[src/rtl/mul_share_arb_pkg.sv]
// Shared widths, stage-1 record and carry-save helper for the shared 8x8 multiplier block.
package mul_share_arb_pkg;
  localparam int MUL_NREQ = 4;
  localparam int MUL_W    = 8;
  localparam int MUL_IDW  = 2;
  localparam int MUL_PW   = 2 * MUL_W;

  typedef struct packed {
    logic [MUL_W-1:0]   a;
    logic [MUL_W-1:0]   b;
    logic [MUL_IDW-1:0] id;
    logic               valid;
  } s1_t;

  typedef struct packed {
    logic [MUL_PW:0] s;
    logic [MUL_PW:0] c;
  } csa_t;

  // 3:2 compressor over whole rows; the carry row is pre-shifted into place.
  function automatic csa_t csa(input logic [MUL_PW:0] x, input logic [MUL_PW:0] y,
                               input logic [MUL_PW:0] z);
    csa_t r;
    r.s = x ^ y ^ z;
    r.c = ((x & y) | (x & z) | (y & z)) << 1;
    return r;
  endfunction
endpackage

[src/rtl/mul_share_arb_rr_arbiter.sv]
// Combinational round-robin arbiter: first asserted request at or above ptr, wrapping.
module rr_arbiter #(
  parameter int NREQ = 4,
  parameter int IDW  = $clog2(NREQ)
) (
  input  logic [NREQ-1:0] req,
  input  logic [IDW-1:0]  ptr,
  output logic [NREQ-1:0] grant,
  output logic [IDW-1:0]  grant_id,
  output logic            any
);
  always_comb begin
    // NOTE: every combinational output gets a default first so no path can infer a latch.
    grant    = '0;
    grant_id = '0;
    any      = 1'b0;
    for (int k = 0; k < NREQ; k++) begin
      int             idx;
      logic [IDW-1:0] idx_b;
      idx = int'(ptr) + k;
      if (idx >= NREQ) idx = idx - NREQ;
      idx_b = IDW'(idx);
      if (!any && req[idx_b]) begin
        any          = 1'b1;
        grant[idx_b] = 1'b1;
        grant_id     = idx_b;
      end
    end
  end
endmodule

[src/rtl/wallace.sv]
// Combinational unsigned 8x8 Wallace-tree multiplier: 8 partial products -> 2 rows -> one adder.
module wallace
  import mul_share_arb_pkg::*;
(
  input  logic [MUL_W-1:0] a,
  input  logic [MUL_W-1:0] b,
  output logic [MUL_PW:0]  p
);
  logic [MUL_PW:0] pp [MUL_W];
  csa_t l1_0, l1_1, l2_0, l2_1, l3_0, l4_0;

  always_comb begin
    for (int i = 0; i < MUL_W; i++) begin
      pp[i] = ({{(MUL_PW + 1 - MUL_W){1'b0}}, a} & {(MUL_PW + 1){b[i]}}) << i;
    end
  end

  // Reduction levels: 8 -> 6 -> 4 -> 3 -> 2 rows.
  assign l1_0 = csa(pp[0], pp[1], pp[2]);
  assign l1_1 = csa(pp[3], pp[4], pp[5]);
  assign l2_0 = csa(l1_0.s, l1_0.c, l1_1.s);
  assign l2_1 = csa(l1_1.c, pp[6], pp[7]);
  assign l3_0 = csa(l2_0.s, l2_0.c, l2_1.s);
  assign l4_0 = csa(l3_0.s, l3_0.c, l2_1.c);
  assign p    = l4_0.s + l4_0.c;
endmodule

[src/rtl/mul_share_arb.sv]
// One shared 8x8 multiplier behind a round-robin arbiter with a 2-stage operand/result pipeline.
module mul_share_arb
  import mul_share_arb_pkg::*;
#(
  parameter int NREQ = MUL_NREQ,
  parameter int W    = MUL_W,
  parameter int IDW  = MUL_IDW
) (
  input  logic              clk,
  input  logic              rst_n,
  input  logic [NREQ-1:0]   req_valid,
  output logic [NREQ-1:0]   req_ready,
  input  logic [NREQ*W-1:0] req_a,
  input  logic [NREQ*W-1:0] req_b,
  output logic              res_valid,
  input  logic              res_ready,
  output logic [IDW-1:0]    res_id,
  output logic [2*W-1:0]    res_p,
  output logic              busy
);
  s1_t             s1_q;
  logic            s2_valid;
  logic [2*W-1:0]  s2_p;
  logic [IDW-1:0]  s2_id;
  logic [IDW-1:0]  rr_ptr;

  logic [NREQ-1:0] grant;
  logic [IDW-1:0]  grant_id;
  logic            any;
  logic            s1_load, s2_load, accept;
  logic [W-1:0]    a_sel, b_sel;
  logic [2*W:0]    prod;
  logic            unused_prod_msb;

  rr_arbiter #(.NREQ(NREQ), .IDW(IDW)) u_arb (
    .req      (req_valid),
    .ptr      (rr_ptr),
    .grant    (grant),
    .grant_id (grant_id),
    .any      (any)
  );

  assign s2_load = !s2_valid || res_ready;
  assign s1_load = !s1_q.valid || s2_load;
  // Gated by rst_n so nothing is offered as accepted while reset is held.
  assign accept    = rst_n && any && s1_load;
  assign req_ready = accept ? grant : '0;

  always_comb begin
    a_sel = '0;
    b_sel = '0;
    for (int i = 0; i < NREQ; i++) begin
      if (grant[i]) begin
        a_sel = a_sel | req_a[i*W +: W];
        b_sel = b_sel | req_b[i*W +: W];
      end
    end
  end

  wallace u_mul (
    .a (s1_q.a),
    .b (s1_q.b),
    .p (prod)
  );
  assign unused_prod_msb = prod[2*W];

  // NOTE: state uses non-blocking assignments so every register samples pre-edge values.
  always_ff @(posedge clk or negedge rst_n) begin
    if (!rst_n) begin
      rr_ptr   <= '0;
      s1_q     <= '0;
      s2_valid <= 1'b0;
      s2_p     <= '0;
      s2_id    <= '0;
    end else begin
      if (accept) begin
        s1_q   <= '{a: a_sel, b: b_sel, id: grant_id, valid: 1'b1};
        rr_ptr <= (grant_id == IDW'(NREQ - 1)) ? '0 : grant_id + IDW'(1);
      end else if (s2_load) begin
        s1_q.valid <= 1'b0;
      end
      if (s2_load) begin
        s2_p     <= prod[2*W-1:0];
        s2_id    <= s1_q.id;
        s2_valid <= s1_q.valid;
      end
    end
  end

  assign res_valid = s2_valid;
  assign res_p     = s2_p;
  assign res_id    = s2_id;
  assign busy      = s1_q.valid || s2_valid;
endmodule

[config.mk]
export PLATFORM = asap7
export DESIGN_NAME = mul_share_arb
export DESIGN_NICKNAME = d
export VERILOG_FILES = /design/src/rtl/mul_share_arb_pkg.sv /design/src/rtl/mul_share_arb_rr_arbiter.sv /design/src/rtl/wallace.sv /design/src/rtl/mul_share_arb.sv
export SDC_FILE = /design/constraint.sdc
export NUM_CORES = 1
export LEC_CHECK = 0
export ABC_AREA = 1
export BUFFER_PORTS_ARGS = -buffer_cell BUFx2_ASAP7_75t_R
export CORE_MARGIN = 1
export CORE_UTILIZATION = 63
export CORNER = BC
export CTS_CLUSTER_SIZE = 30
export DETAILED_ROUTE_END_ITERATION = 12
export PLACE_DENSITY = 0.92
export SLEW_MARGIN = 10
export SYNTH_ARGS = -nofsm -noshare
export SYNTH_HDL_FRONTEND = slang
export SYNTH_HIERARCHICAL = 1
export SYNTH_MINIMUM_KEEP_SIZE = 0
export SYNTH_SLANG_ARGS = --single-unit
[constraint.sdc]
# times in ps, capacitances in fF
create_clock -name clk -period 730 [get_ports clk]
set_input_delay 146 -clock clk [delete_from_list [all_inputs] [get_ports clk]]
set_output_delay 146 -clock clk [all_outputs]
set_load 2 [all_outputs]
After elaboration in Yosys (flattened, before gate mapping)
Index checks and enable logic that the tools add are counted.
{"block": "word_totals", "ff_bits": 40, "in_bits": 71, "out_inout_bits": 24, "word_cells": 151}
{"block": "classes", "addsub": 9, "order_cmp": 12, "n_eq_ne": 1, "mux": 44, "bitwise": 59, "n_reduce_logical": 18}
{"cell": "$and A15 B15 Y15", "n": 18}
{"cell": "$xor A16 B16 Y16", "n": 12}
{"cell": "$or A15 B15 Y15", "n": 12}
{"cell": "$mux W8", "n": 8}
{"cell": "$or A8 B8 Y8", "n": 6}
{"cell": "$mux W4", "n": 5}
{"cell": "$mux W2", "n": 9}
{"cell": "$add A16 B16 Y16", "n": 1}
{"cell": "$and A8 B16 Y16", "n": 1}
{"cell": "$and A8 B15 Y15", "n": 1}
{"cell": "$and A8 B14 Y14", "n": 1}
{"cell": "$mux W1", "n": 14}
{"cell": "$and A8 B13 Y13", "n": 1}
{"cell": "$and A8 B12 Y12", "n": 1}
{"cell": "$lt A2 B3 Y1 const B", "n": 4}
{"cell": "$or A4 B4 Y4", "n": 3}
{"cell": "$and A8 B11 Y11", "n": 1}
{"cell": "$and A8 B10 Y10", "n": 1}
{"cell": "$and A8 B9 Y9", "n": 1}
{"cell": "$ge A3 B3 Y1 const B", "n": 3}
{"cell": "$logic_and A1 B1 Y1", "n": 9}
{"cell": "$bmux W1 S2", "n": 4}
{"cell": "$demux W1 S2", "n": 4}
{"cell": "$ge A2 B1 Y1 const B", "n": 4}
{"cell": "9 further kinds", "n": 19}

Logic depth before layout (Yosys ltp)
Gate-level depths: netlist of run 1.
{"block": "logic_depth", "ltp_word": 21, "mapped_depth": 22, "mapped_depth_nobuf": 21}

Modules after synthesis
Netlist of run 1, hierarchy kept.
{"mod": "mul_share_arb", "instances": 1, "cells_per_inst": 302, "area_per_inst_um2": 37.893, "seq_area_each_um2": 15.163}
{"mod": "wallace", "instances": 1, "cells_per_inst": 291, "area_per_inst_um2": 30.764, "seq_area_each_um2": 0.000}
{"mod": "rr_arbiter", "instances": 1, "cells_per_inst": 80, "area_per_inst_um2": 8.588, "seq_area_each_um2": 0.000}

Least setup slack after synthesis of run 1
No wires, ideal clock.
{"block": "synth_timing", "path_kind": "flip-flop to flip-flop", "from": "register s1_q[16] in the netlist's numbering", "to": "register s2_p[13], in the netlist res_p[13]", "setup_time_ps": 14.7, "t_arrival_ps": 455.9, "required_ps": 715.3, "path_slack_ps": 259.4, "stages_incl_launch_ff": 23, "n_path_buf": 1, "synth_period_minus_slack_ps": 470.6, "path_cell_list": "DFFASRHQNx1 > INVx1 > BUFx2 > AND2x2 > AND2x2 > INVx1 > NAND2x1 > XNOR2x2 > FAx1 > INVx1 > FAx1 > INVx1 > NAND3x1 > INVx1 > FAx1 > INVx1 > FAx1 > INVx1 > MAJx2 > AO21x1 > AO21x1 > XNOR2x2 > AO21x1"}
{"block": "synth_between", "elab_chain_cells": 14, "word_cells_on_any_way": 51, "classes_between": "1 x add/sub; 50 x bitwise"}
{"item": "start, declared", "line": "mul_share_arb.sv:21", "rtl": "s1_t s1_q;"}
{"item": "start signal, assigned", "line": "mul_share_arb.sv:77", "rtl": "s1_q <= '{a: a_sel, b: b_sel, id: grant_id, valid: 1'b1};"}
{"item": "$and A8 B16 Y16 (tied with other cells)", "line": "wallace.sv:14", "rtl": "pp[i] = ({{(MUL_PW + 1 - MUL_W){1'b0}}, a} & {(MUL_PW + 1){b[i]}}) << i;"}
{"item": "$and A15 B15 Y15", "line": "mul_share_arb_pkg.sv:25", "rtl": "r.c = ((x & y) | (x & z) | (y & z)) << 1;"}
{"item": "$or A15 B15 Y15 (2 in series)", "line": "mul_share_arb_pkg.sv:25"}
{"item": "$and A15 B15 Y15", "line": "mul_share_arb_pkg.sv:25"}
{"item": "$or A15 B15 Y15 (2 in series)", "line": "mul_share_arb_pkg.sv:25"}
{"item": "$and A15 B15 Y15", "line": "mul_share_arb_pkg.sv:25"}
{"item": "$or A15 B15 Y15 (2 in series)", "line": "mul_share_arb_pkg.sv:25"}
{"item": "$and A15 B15 Y15", "line": "mul_share_arb_pkg.sv:25"}
{"item": "$or A15 B15 Y15 (2 in series)", "line": "mul_share_arb_pkg.sv:25"}
{"item": "$add A16 B16 Y16 *", "line": "wallace.sv:25", "rtl": "assign p = l4_0.s + l4_0.c;"}
{"item": "net prod[13]", "line": "mul_share_arb.sv:32", "rtl": "logic [2*W:0] prod;"}
{"item": "end signal, assigned", "line": "mul_share_arb.sv:83", "rtl": "s2_p <= prod[2*W-1:0];"}
{"item": "end, declared", "line": "mul_share_arb.sv:23", "rtl": "logic [2*W-1:0] s2_p;"}
Mark *: on every way through the listed nets, which the timed path passes. The rest lies on a longest branch.
A chain may end at the register's enable or synchronous reset.

Final worst setup path of run 1
{"block": "layout_timing", "from": "register rr_ptr[0]", "to": "output req_ready[0]"}
{"block": "layout_between", "word_cells_on_any_way": 63, "classes_between": "7 x add/sub; 12 x order compare; 29 x mux; 3 x bitwise; 12 x reduce/logical"}
{"item": "start, declared", "line": "mul_share_arb.sv:25", "rtl": "logic [IDW-1:0] rr_ptr;"}
{"item": "start signal, assigned", "line": "mul_share_arb.sv:78", "rtl": "rr_ptr <= (grant_id == IDW'(NREQ - 1)) ? '0 : grant_id + IDW'(1);"}
{"item": "parallel branches: the longest is 13 deep, another holds $add A2 B1 Y3"}
{"item": "$mux W4 *", "line": "mul_share_arb_rr_arbiter.sv:23", "rtl": "if (!any && req[idx_b]) begin"}
{"item": "net grant[0]", "line": "mul_share_arb.sv:27", "rtl": "logic [NREQ-1:0] grant;"}
{"item": "$mux W4 *", "line": "mul_share_arb.sv:47", "rtl": "assign req_ready = accept ? grant : '0;"}
{"item": "end, declared", "line": "mul_share_arb.sv:12", "rtl": "output logic [NREQ-1:0] req_ready,"}
Mark *: on every way through the listed nets, which the timed path passes. The select of a mux whose other input is x is not followed.

==> results of run 1 <==
## per-stage QoR
stage	cell area (sq um)	hold WS [ps]	setup WS, ps
2_1_floorplan	78.8	43.4	259
3_3_place_gp	84.3	45.3	215
3_5_place_dp	84.3	45.1	207
4_1_cts	85.1	44.3	192
5_1_grt	85.1	45.6	174
6_report	85.1	44.5	185
## metal layers
layer	GRT usage	up-vias	wire length, microns
M1	-	2131	-
M2	0.205	2816	431
M3	0.202	309	642
M4	0.0488	40	167
M5	0.0187	0	24
M6	0	0	0
M7	0	-	0
## how the worst min path moves through the flow
stage	start	end	slack, ps	depth (start not counted)
final	s1_q[0]$_DFFE_PN0P_	res_valid$_DFFE_PN0P_	45	1
after global routing	s1_q[0]$_DFFE_PN0P_	res_valid$_DFFE_PN0P_	46	1
after CTS	s1_q[0]$_DFFE_PN0P_	res_valid$_DFFE_PN0P_	44	1
after detailed placement	s1_q[0]$_DFFE_PN0P_	res_valid$_DFFE_PN0P_	45	1
after global placement	s1_q[0]$_DFFE_PN0P_	res_valid$_DFFE_PN0P_	45	1
after floorplan	s1_q[10]$_DFFE_PN0P_	s1_q[10]$_DFFE_PN0P_	43	3
## cell type report
class,count,area [sq um]
repair buffers,95,6.94
fillers,602,33.9
flip-flops and latches,40,15.2
well taps,80,2.33
clock inverters,3,0.277
clock buffers,5,0.510
inverters,106,4.74
multi-input cells,488,53.4
tie cells,40,1.75
## cell usage in the layout (no fill, tap or decap), types with 2 or more instances in the layout
cell type	count
NAND2x1	162
INVx1	100
BUFx2	94
OAI21x1	62
AND2x2	56
NOR2x1	50
DFFASRHQNx1	40
TIEHIx1	40
AO21x1	33
FAx1	32
XOR2x2	19
AOI21x1	17
NAND3x1	16
XNOR2x2	11
INVx2	5
BUFx4	5
NOR2x2	4
AND3x1	4
OA21x2	4
MAJx2	4
NAND2x2	3
AO22x1	3
INVx4	2
AOI22x1	2
AND2x4	2
## registers in the layout, indices dropped and copies added, names as in the netlist
| name | count |
|---|---|
| rr_ptr | 2 |
| res_id | 2 |
| res_valid | 1 |
| s1_q | 19 |
| res_p | 16 |
==> flow_metrics.tcl, run 1 <==
set metrics [dict create \
    status "finished clean" \
    place_inst 849 \
    max_stage_delay_ps 69 \
    cp.arrival_ps 399 \
    dieWidth_microns 13.1 \
    syn_inst 672 \
    cts_buffers 5 \
    place.gp.congestion 0.581 \
    worstPathCellList "INVx1 > XOR2x1 > OAI21x1 > AOI21x1 > NAND3x1 > NAND3x1 > AND2x2 > BUFx2" \
    grtUsageTotal 0.0971 \
    grt_pass1_wl_mm 2.23 \
    setup_tns_ps 0 \
    startpoint_type "flip-flop" \
    wl_per_cell_microns 1.48 \
    syn_avg_cell_area_sq_um 0.115 \
    stdcell_count 857 \
    slowest_stage "INVx1" \
    endpoint_kind "output port" \
    hold_viol 0 \
    crit_top_cell "NAND3x1" \
    cp.depth 8 \
    cap_viol_max_count 0 \
    viasPerCell 6.18 \
    ios 95 \
    cts_root_buf "BUFx4" \
    clk_path_buf_depth 2 \
    crit_buf_inv 2 \
    vias 5296 \
    cts_sinks 40 \
    crit_family "simple AND/OR/NAND/NOR gates" \
    start_util 0.649 \
    core_sq_um 119 \
    first_pass_iters 4 \
    post-route-period-util 0.746 \
    yosys_warnings 34 \
    tightestPinTransition_ps 172 \
    rr_worst_depth 18 \
    slew_viol_final 0 \
    dr.first_iter.drc_count 52 \
    rsz0062_at_grt "false" \
    cp-startpoint "rr_ptr[0]$_DFFE_PN0P_" \
    layout.nets 879 \
    routed_wl_mm 1.27 \
    dieArea_sq_um 171 \
    clk_latency_ps 44 \
    cts_max_level 2 \
    r2r-end "res_p[13]$_DFFE_PN0P_" \
    fmax_mhz 1840 \
    grt-ovfl-total 0 \
    grt_max_degree 43 \
    dp_hpwl_mm 1.09 \
    skew_ps 3.16 \
    rows 40 \
    syn2layout_area_growth_pct 10.2 \
    grt_pass1_vias 5160 \
    diodes 0 \
    drive_above_1_share 0.273 \
    cts_resized 0 \
    cts_hold_buf 0 \
    fin_crit_ps 545 \
    drcViolationCount 0 \
    maxSlewHeadroom 0.464 \
    syn_area_sq_um 77.2 \
    die_y_microns 13.1 \
    crit_type "flip-flop to output port" \
    postCtsSetupBuffers 0 \
    io_buffers 94 \
    final_core_util 0.715 \
    path_max_fanout 19 \
    cts.reportedPaths.clkPinSlew_ps 21 \
    critPathCapture "req_ready[0]" \
    hold_path_class "flip-flop to flip-flop" \
    finalSetupViolations 0 \
    cts_tree "built" \
    cp.required_ps 584 \
    rrSetupSlack_ps 221 \
    drtAntennaViolNets 0 \
    r2r_start "s1_q[6]$_DFFE_PN0P_" \
]
Power of run 1 is not shown: default switching activity piles up to over one toggle a cycle in this logic, so the estimate is an artifact.
==> run 2, diff against run 1 <==
- ABC_AREA: 1 -> 0
- CORE_UTILIZATION: 63 -> 57
- PLACE_DENSITY: 0.92 -> 0.87
- clock period: 730 -> 520 ps (I/O delays scaled with it)
==> run 2 against run 1 <==
  * Count of clock-buffer cells in the layout grew 2
  * Sequential share of layout area up 3.1 points
  * Register-to-register slack worse by 210 ps
  * Global-route usage shrank 0.35 points
  * Critical path type is now flip-flop to flip-flop
  * Highest routed layer unchanged
==> flow_metrics.tcl, run 2 <==
set metrics [dict create \
    grt_max_degree 41 \
    syn2layout_area_growth_pct 16.5 \
    hold_path_end "res_valid$_DFFE_PN0P_" \
    vias 4486 \
    io_buffers 94 \
    path_max_fanout 6 \
    first_pass_iters 4 \
    rrSetupSlack_ps 11 \
    clk_latency_ps 42 \
    cts_buffers 5 \
    rows 38 \
    cp.arrival_ps 536 \
    yosys_warnings 34 \
    crit_top_cell "FAx1" \
    drtAntennaViolNets 0 \
    seqCellArea_sq_um 15.2 \
    tightestPinTransition_ps 151 \
    fmax_mhz 1970 \
    grt-ovfl-total 0 \
    start_util 0.583 \
    layout_common_cells "BUFx2 (99), INVx1 (73), NAND2x1 (53)" \
    cp.required_ps 548 \
    place_area_sq_um 71.4 \
    dieArea_sq_um 155 \
    nFillCells 532 \
    dr.first_iter.drc_count 106 \
    maxSlewHeadroom 0.528 \
    cap_viol_max_count 0 \
    r2r-end "res_p[15]$_DFFE_PN0P_" \
    grt_pass1_wl_mm 1.95 \
    die_y_microns 12.5 \
    wl_per_cell_microns 1.65 \
    post-route-cell-area_sq_um 72.6 \
    cts_hold_buf 0 \
    r2r_start "s1_q[13]$_DFFE_PN0P_" \
    grt_pass1_vias 4251 \
    cts_root_buf "BUFx2" \
    cts_sinks 40 \
    diodes 0 \
    min_from "s1_q[0]$_DFFE_PN0P_" \
    slowest_stage "FAx1" \
    hold_viol 0 \
    rr_worst_depth 18 \
    layout.nets 717 \
    place.gp.congestion 0.578 \
    clk_path_buf_depth 2 \
    cts_tree "built" \
    slew_viol_final 0 \
    syn_area_sq_um 62.4 \
    dp_hpwl_microns 943 \
    largest_reg_flops 19 \
    cts_max_level 2 \
    final_common_cell "BUFx2" \
    cts.reportedPaths.clkPinSlew_ps 29 \
    top_register "s1_q" \
    worstPathCellList "INVx2 > NAND2x1 > FAx1 > FAx1 > INVx1 > FAx1 > FAx1 > FAx1 > INVx1 > FAx1 > MAJx2 > MAJx2 > MAJx2 > MAJx2 > MAJx2 > AOI22x1 > NAND2x1 > OAI21x1" \
    finalSetupViolations 0 \
    viasPerCell 6.49 \
    drcViolationCount 0 \
    multiInputGateArea_sq_um 40.1 \
    crit_type "flip-flop to flip-flop" \
    syn_inst 483 \
    endpoint_kind "flip-flop" \
    hold_path_class "flip-flop to flip-flop" \
    routed_wl_mm 1.14 \
    startpoint_type "flip-flop" \
    grtUsageTotal 0.0936 \
    ios 95 \
    core_sq_um 107 \
    skew_ps 3.79 \
    status "finished clean" \
    drive_above_1_share 0.420 \
    syn_avg_cell_area_sq_um 0.129 \
    hold_depth 1 \
    post-route-period-util 0.978 \
    max_stage_delay_ps 55 \
    dieWidth_microns 12.5 \
    fin_crit_ps 509 \
]
## run 2: repair_timing
item | CTS | global route
setup endpoints to repair | 0 | 2
setup buffers | 0 | 5
resized for setup | 0 | 4
## run 2: metal layers
metal	GRT usage	share of wire	vias up	wire, microns
M6	0	0	0	0
M1	-	-	1713	-
M5	0.0254	0.035	0	40
M7	0	0	-	0
M3	0.193	0.51	292	575
M4	0.0429	0.13	40	145
M2	0.198	0.33	2441	375
## run 2: area by class of cell
cell class / count / share of cell area
clock buffer: 7 / 0.00984
timing repair buffer: 118 / 0.123
multi-input combinational: 329 / 0.552
inverter: 80 / 0.0508
tie: 40 / 0.0241
tap: 76 / 0.0305
clock inverter: 1 / 0.00100
sequential: 40 / 0.209
## run 2: per-stage QoR
step	hold slack, ps	std cells	setup WS [ps]	TNS (ps)	utilization
floorplan	36.9	521	16.1	0	-
finish	38.1	691	11.2	0	0.679
global placement	37.9	678	16.8	0	0.667
CTS	37.8	686	4.21	0	0.675
detailed placement	38.3	678	7.98	0	0.667
global route	38.3	691	-6.10	-7.86	0.679
## run 2: worst max-delay path by stage
stage | endpoint | depth (start not counted) | slack [ps] | start
floorplan | res_p[15]$_DFFE_PN0P_ | 21 | 16 | s1_q[17]$_DFFE_PN0P_
global route | res_p[15]$_DFFE_PN0P_ | 18 | -6 | s1_q[6]$_DFFE_PN0P_
finish | res_p[15]$_DFFE_PN0P_ | 18 | 11 | s1_q[13]$_DFFE_PN0P_
CTS | res_p[15]$_DFFE_PN0P_ | 18 | 4 | s1_q[13]$_DFFE_PN0P_
detailed placement | res_p[15]$_DFFE_PN0P_ | 18 | 8 | s1_q[13]$_DFFE_PN0P_
global placement | res_p[15]$_DFFE_PN0P_ | 18 | 17 | s1_q[13]$_DFFE_PN0P_
## run 2: worst max-delay path, delay by kind of cell, from the launching register on
family | cells | cell delay, ps
compound gates | 2 | 20
flops | 1 | 46
fa+ha+maj | 11 | 355
buf+inv | 3 | 46
simple gates | 2 | 26
Power of run 2 is left out for the same reason.
==> run 3, diff against run 2 <==
- CORE_UTILIZATION: 57 -> 58
- CTS_BUF_LIST: not set -> BUFx2_ASAP7_75t_R BUFx4_ASAP7_75t_R BUFx8_ASAP7_75t_R
- PLACE_DENSITY: 0.87 -> 0.88
==> run 3 against run 2 <==
  * Register-to-register slack hardly changed
  * Final area is 1.0% higher
  * Fmax hardly changed
  * Die area is 1.5% lower
  * Critical endpoint unchanged
  * Via count is 1.1% higher
  * Hold slack better by 0.051 ps
  * Critical path depth stayed put
  * First-iteration DRC count is 28% higher
  * Highest routed layer unchanged
  * Sequential share of layout area is 0.21 points lower
  * Core utilization is 1.4 points higher
  * Global-route usage hardly changed
  * Non-clock buffer count is 8 higher
==> flow_metrics.tcl, run 3 (synthesis results as in run 2) <==
set metrics [dict create \
    tightestPinTransition_ps 149 \
    fin_crit_ps 509 \
    critPathCapture "res_p[15]$_DFFE_PN0P_" \
    top_register "s1_q" \
    first_pass_iters 4 \
    clk_latency_ps 41 \
    dr.first_iter.drc_count 136 \
    grtUsageTotal 0.0938 \
    nFillCells 524 \
    r2r-end "res_p[15]$_DFFE_PN0P_" \
    core_sq_um 106 \
    cts.reportedPaths.clkPinSlew_ps 31 \
    endpoint_kind "flip-flop" \
    grt_pass1_vias 4323 \
    cts_buffers 5 \
    startpoint_type "flip-flop" \
    ios 95 \
    grt_pass1_wl_mm 1.93 \
    io_buffers 94 \
    setup_tns_ps 0 \
    hold_viol 0 \
    cap_viol_max_count 0 \
    grt_max_degree 41 \
    dp_hpwl_microns 955 \
    layout_common_cells "BUFx2 (99), INVx1 (72), NAND2x1 (51)" \
    syn2layout_area_growth_pct 17.7 \
    drtAntennaViolNets 0 \
    skew_ps 5.14 \
    cts_hold_buf 0 \
    cp-startpoint "s1_q[6]$_DFFE_PN0P_" \
    viasPerCell 6.49 \
    dieWidth_microns 12.4 \
    dieArea_sq_um 153 \
    rrSetupSlack_ps 11 \
    clk_path_buf_depth 2 \
    final_common_cell "BUFx2" \
    finalSetupViolations 0 \
    routed_wl_mm 1.16 \
    diodes 0 \
    path_max_fanout 6 \
    post-route-period-util 0.978 \
    layout.nets 725 \
    die_y_microns 12.4 \
    cts_sinks 40 \
    fmax_mhz 1970 \
    min_from "res_p[9]$_DFFE_PN0P_" \
    rows 38 \
    r2r_start "s1_q[6]$_DFFE_PN0P_" \
    hold_path_class "flip-flop to flip-flop" \
    rr_worst_depth 18 \
    grt-ovfl-total 0 \
    cp.arrival_ps 534 \
    cts_tree "built" \
    drcViolationCount 0 \
    crit_type "flip-flop to flip-flop" \
    maxSlewHeadroom 0.536 \
    cp.required_ps 546 \
    start_util 0.589 \
    vias 4536 \
    status "finished clean" \
    drive_above_1_share 0.432 \
    cts_max_level 2 \
    place.gp.congestion 0.582 \
    wl_per_cell_microns 1.66 \
    slew_viol_final 0 \
    largest_reg_flops 19 \
    cts_root_buf "BUFx2" \
]
-- run 3: changes by cell type in the layout (fill, tap and decap cells not counted) --
cell / delta
BUFx8: -2
INVx5: +1
INVx2: +1
INVx1: -1
INVx4: +1
BUFx6f: +1
NAND2x1: -2
BUFx3: +7
NAND2x2: +2
-- run 3: worst min path at each step --
stage	to	slack, ps	cells after the start
2_1_floorplan	res_p[10]$_DFFE_PN0P_	37	1
3_3_place_gp	res_p[8]$_DFFE_PN0P_	38	1
3_5_place_dp	res_p[12]$_DFFE_PN0P_	38	1
4_1_cts	res_p[11]$_DFFE_PN0P_	39	1
5_1_grt	res_p[12]$_DFFE_PN0P_	39	1
6_report	res_p[9]$_DFFE_PN0P_	38	1
-- run 3: what timing repair did --
item	CTS	global route
pin swaps	6	12
gates resized for setup	3	6
setup buffers	3	10
setup endpoints to repair	1	3
-- run 3: per-layer routing --
metal,vias to the layer above,GRT usage,wire length [microns],part of all wire
M7,-,0,0,0
M1,1726,-,-,-
M5,0,0.0191,29,0.025
M2,2488,0.196,389,0.34
M4,33,0.0395,138,0.12
M6,0,0,0,0
M3,289,0.202,603,0.52
-- run 3: metrics by stage --
stage	hold WS (ps)	instance area [sq um]	worst slack (ps)	util	std cells
after global placement	38.0	71.4	15.3	0.674	678
final	38.1	73.4	11.4	0.693	699
after detailed placement	38.3	71.4	1.78	0.674	678
after CTS	38.6	72.3	5.67	0.683	689
after floorplan	36.9	64.0	16.1	-	521
after global routing	39.3	73.4	-2.57	0.693	699
-- run 3: cell type report --
class / count / area [sq um] / area share
tie: 40 / 1.75 / 0.0238
inverter: 80 / 3.70 / 0.0505
tap: 76 / 2.22 / 0.0302
timing repair buffer: 126 / 9.71 / 0.132
multi-input combinational: 329 / 40.2 / 0.548
clock buffer: 5 / 0.365 / 0.00497
sequential: 40 / 15.2 / 0.207
clock inverter: 3 / 0.262 / 0.00358
-- run 3: worst max-delay path, stage by stage (launching register included) --
cell,delay [ps]
DFFASRHQNx1,47
INVx2,13
NAND2x1,15
FAx1,53
FAx1,51
INVx1,13
FAx1,42
FAx1,55
FAx1,21
INVx1,17
FAx1,20
MAJx2,26
MAJx2,22
MAJx2,21
MAJx2,22
MAJx2,21
AOI22x1,12
NAND2x1,10
OAI21x1,9
Power of run 3 is left out for the same reason.
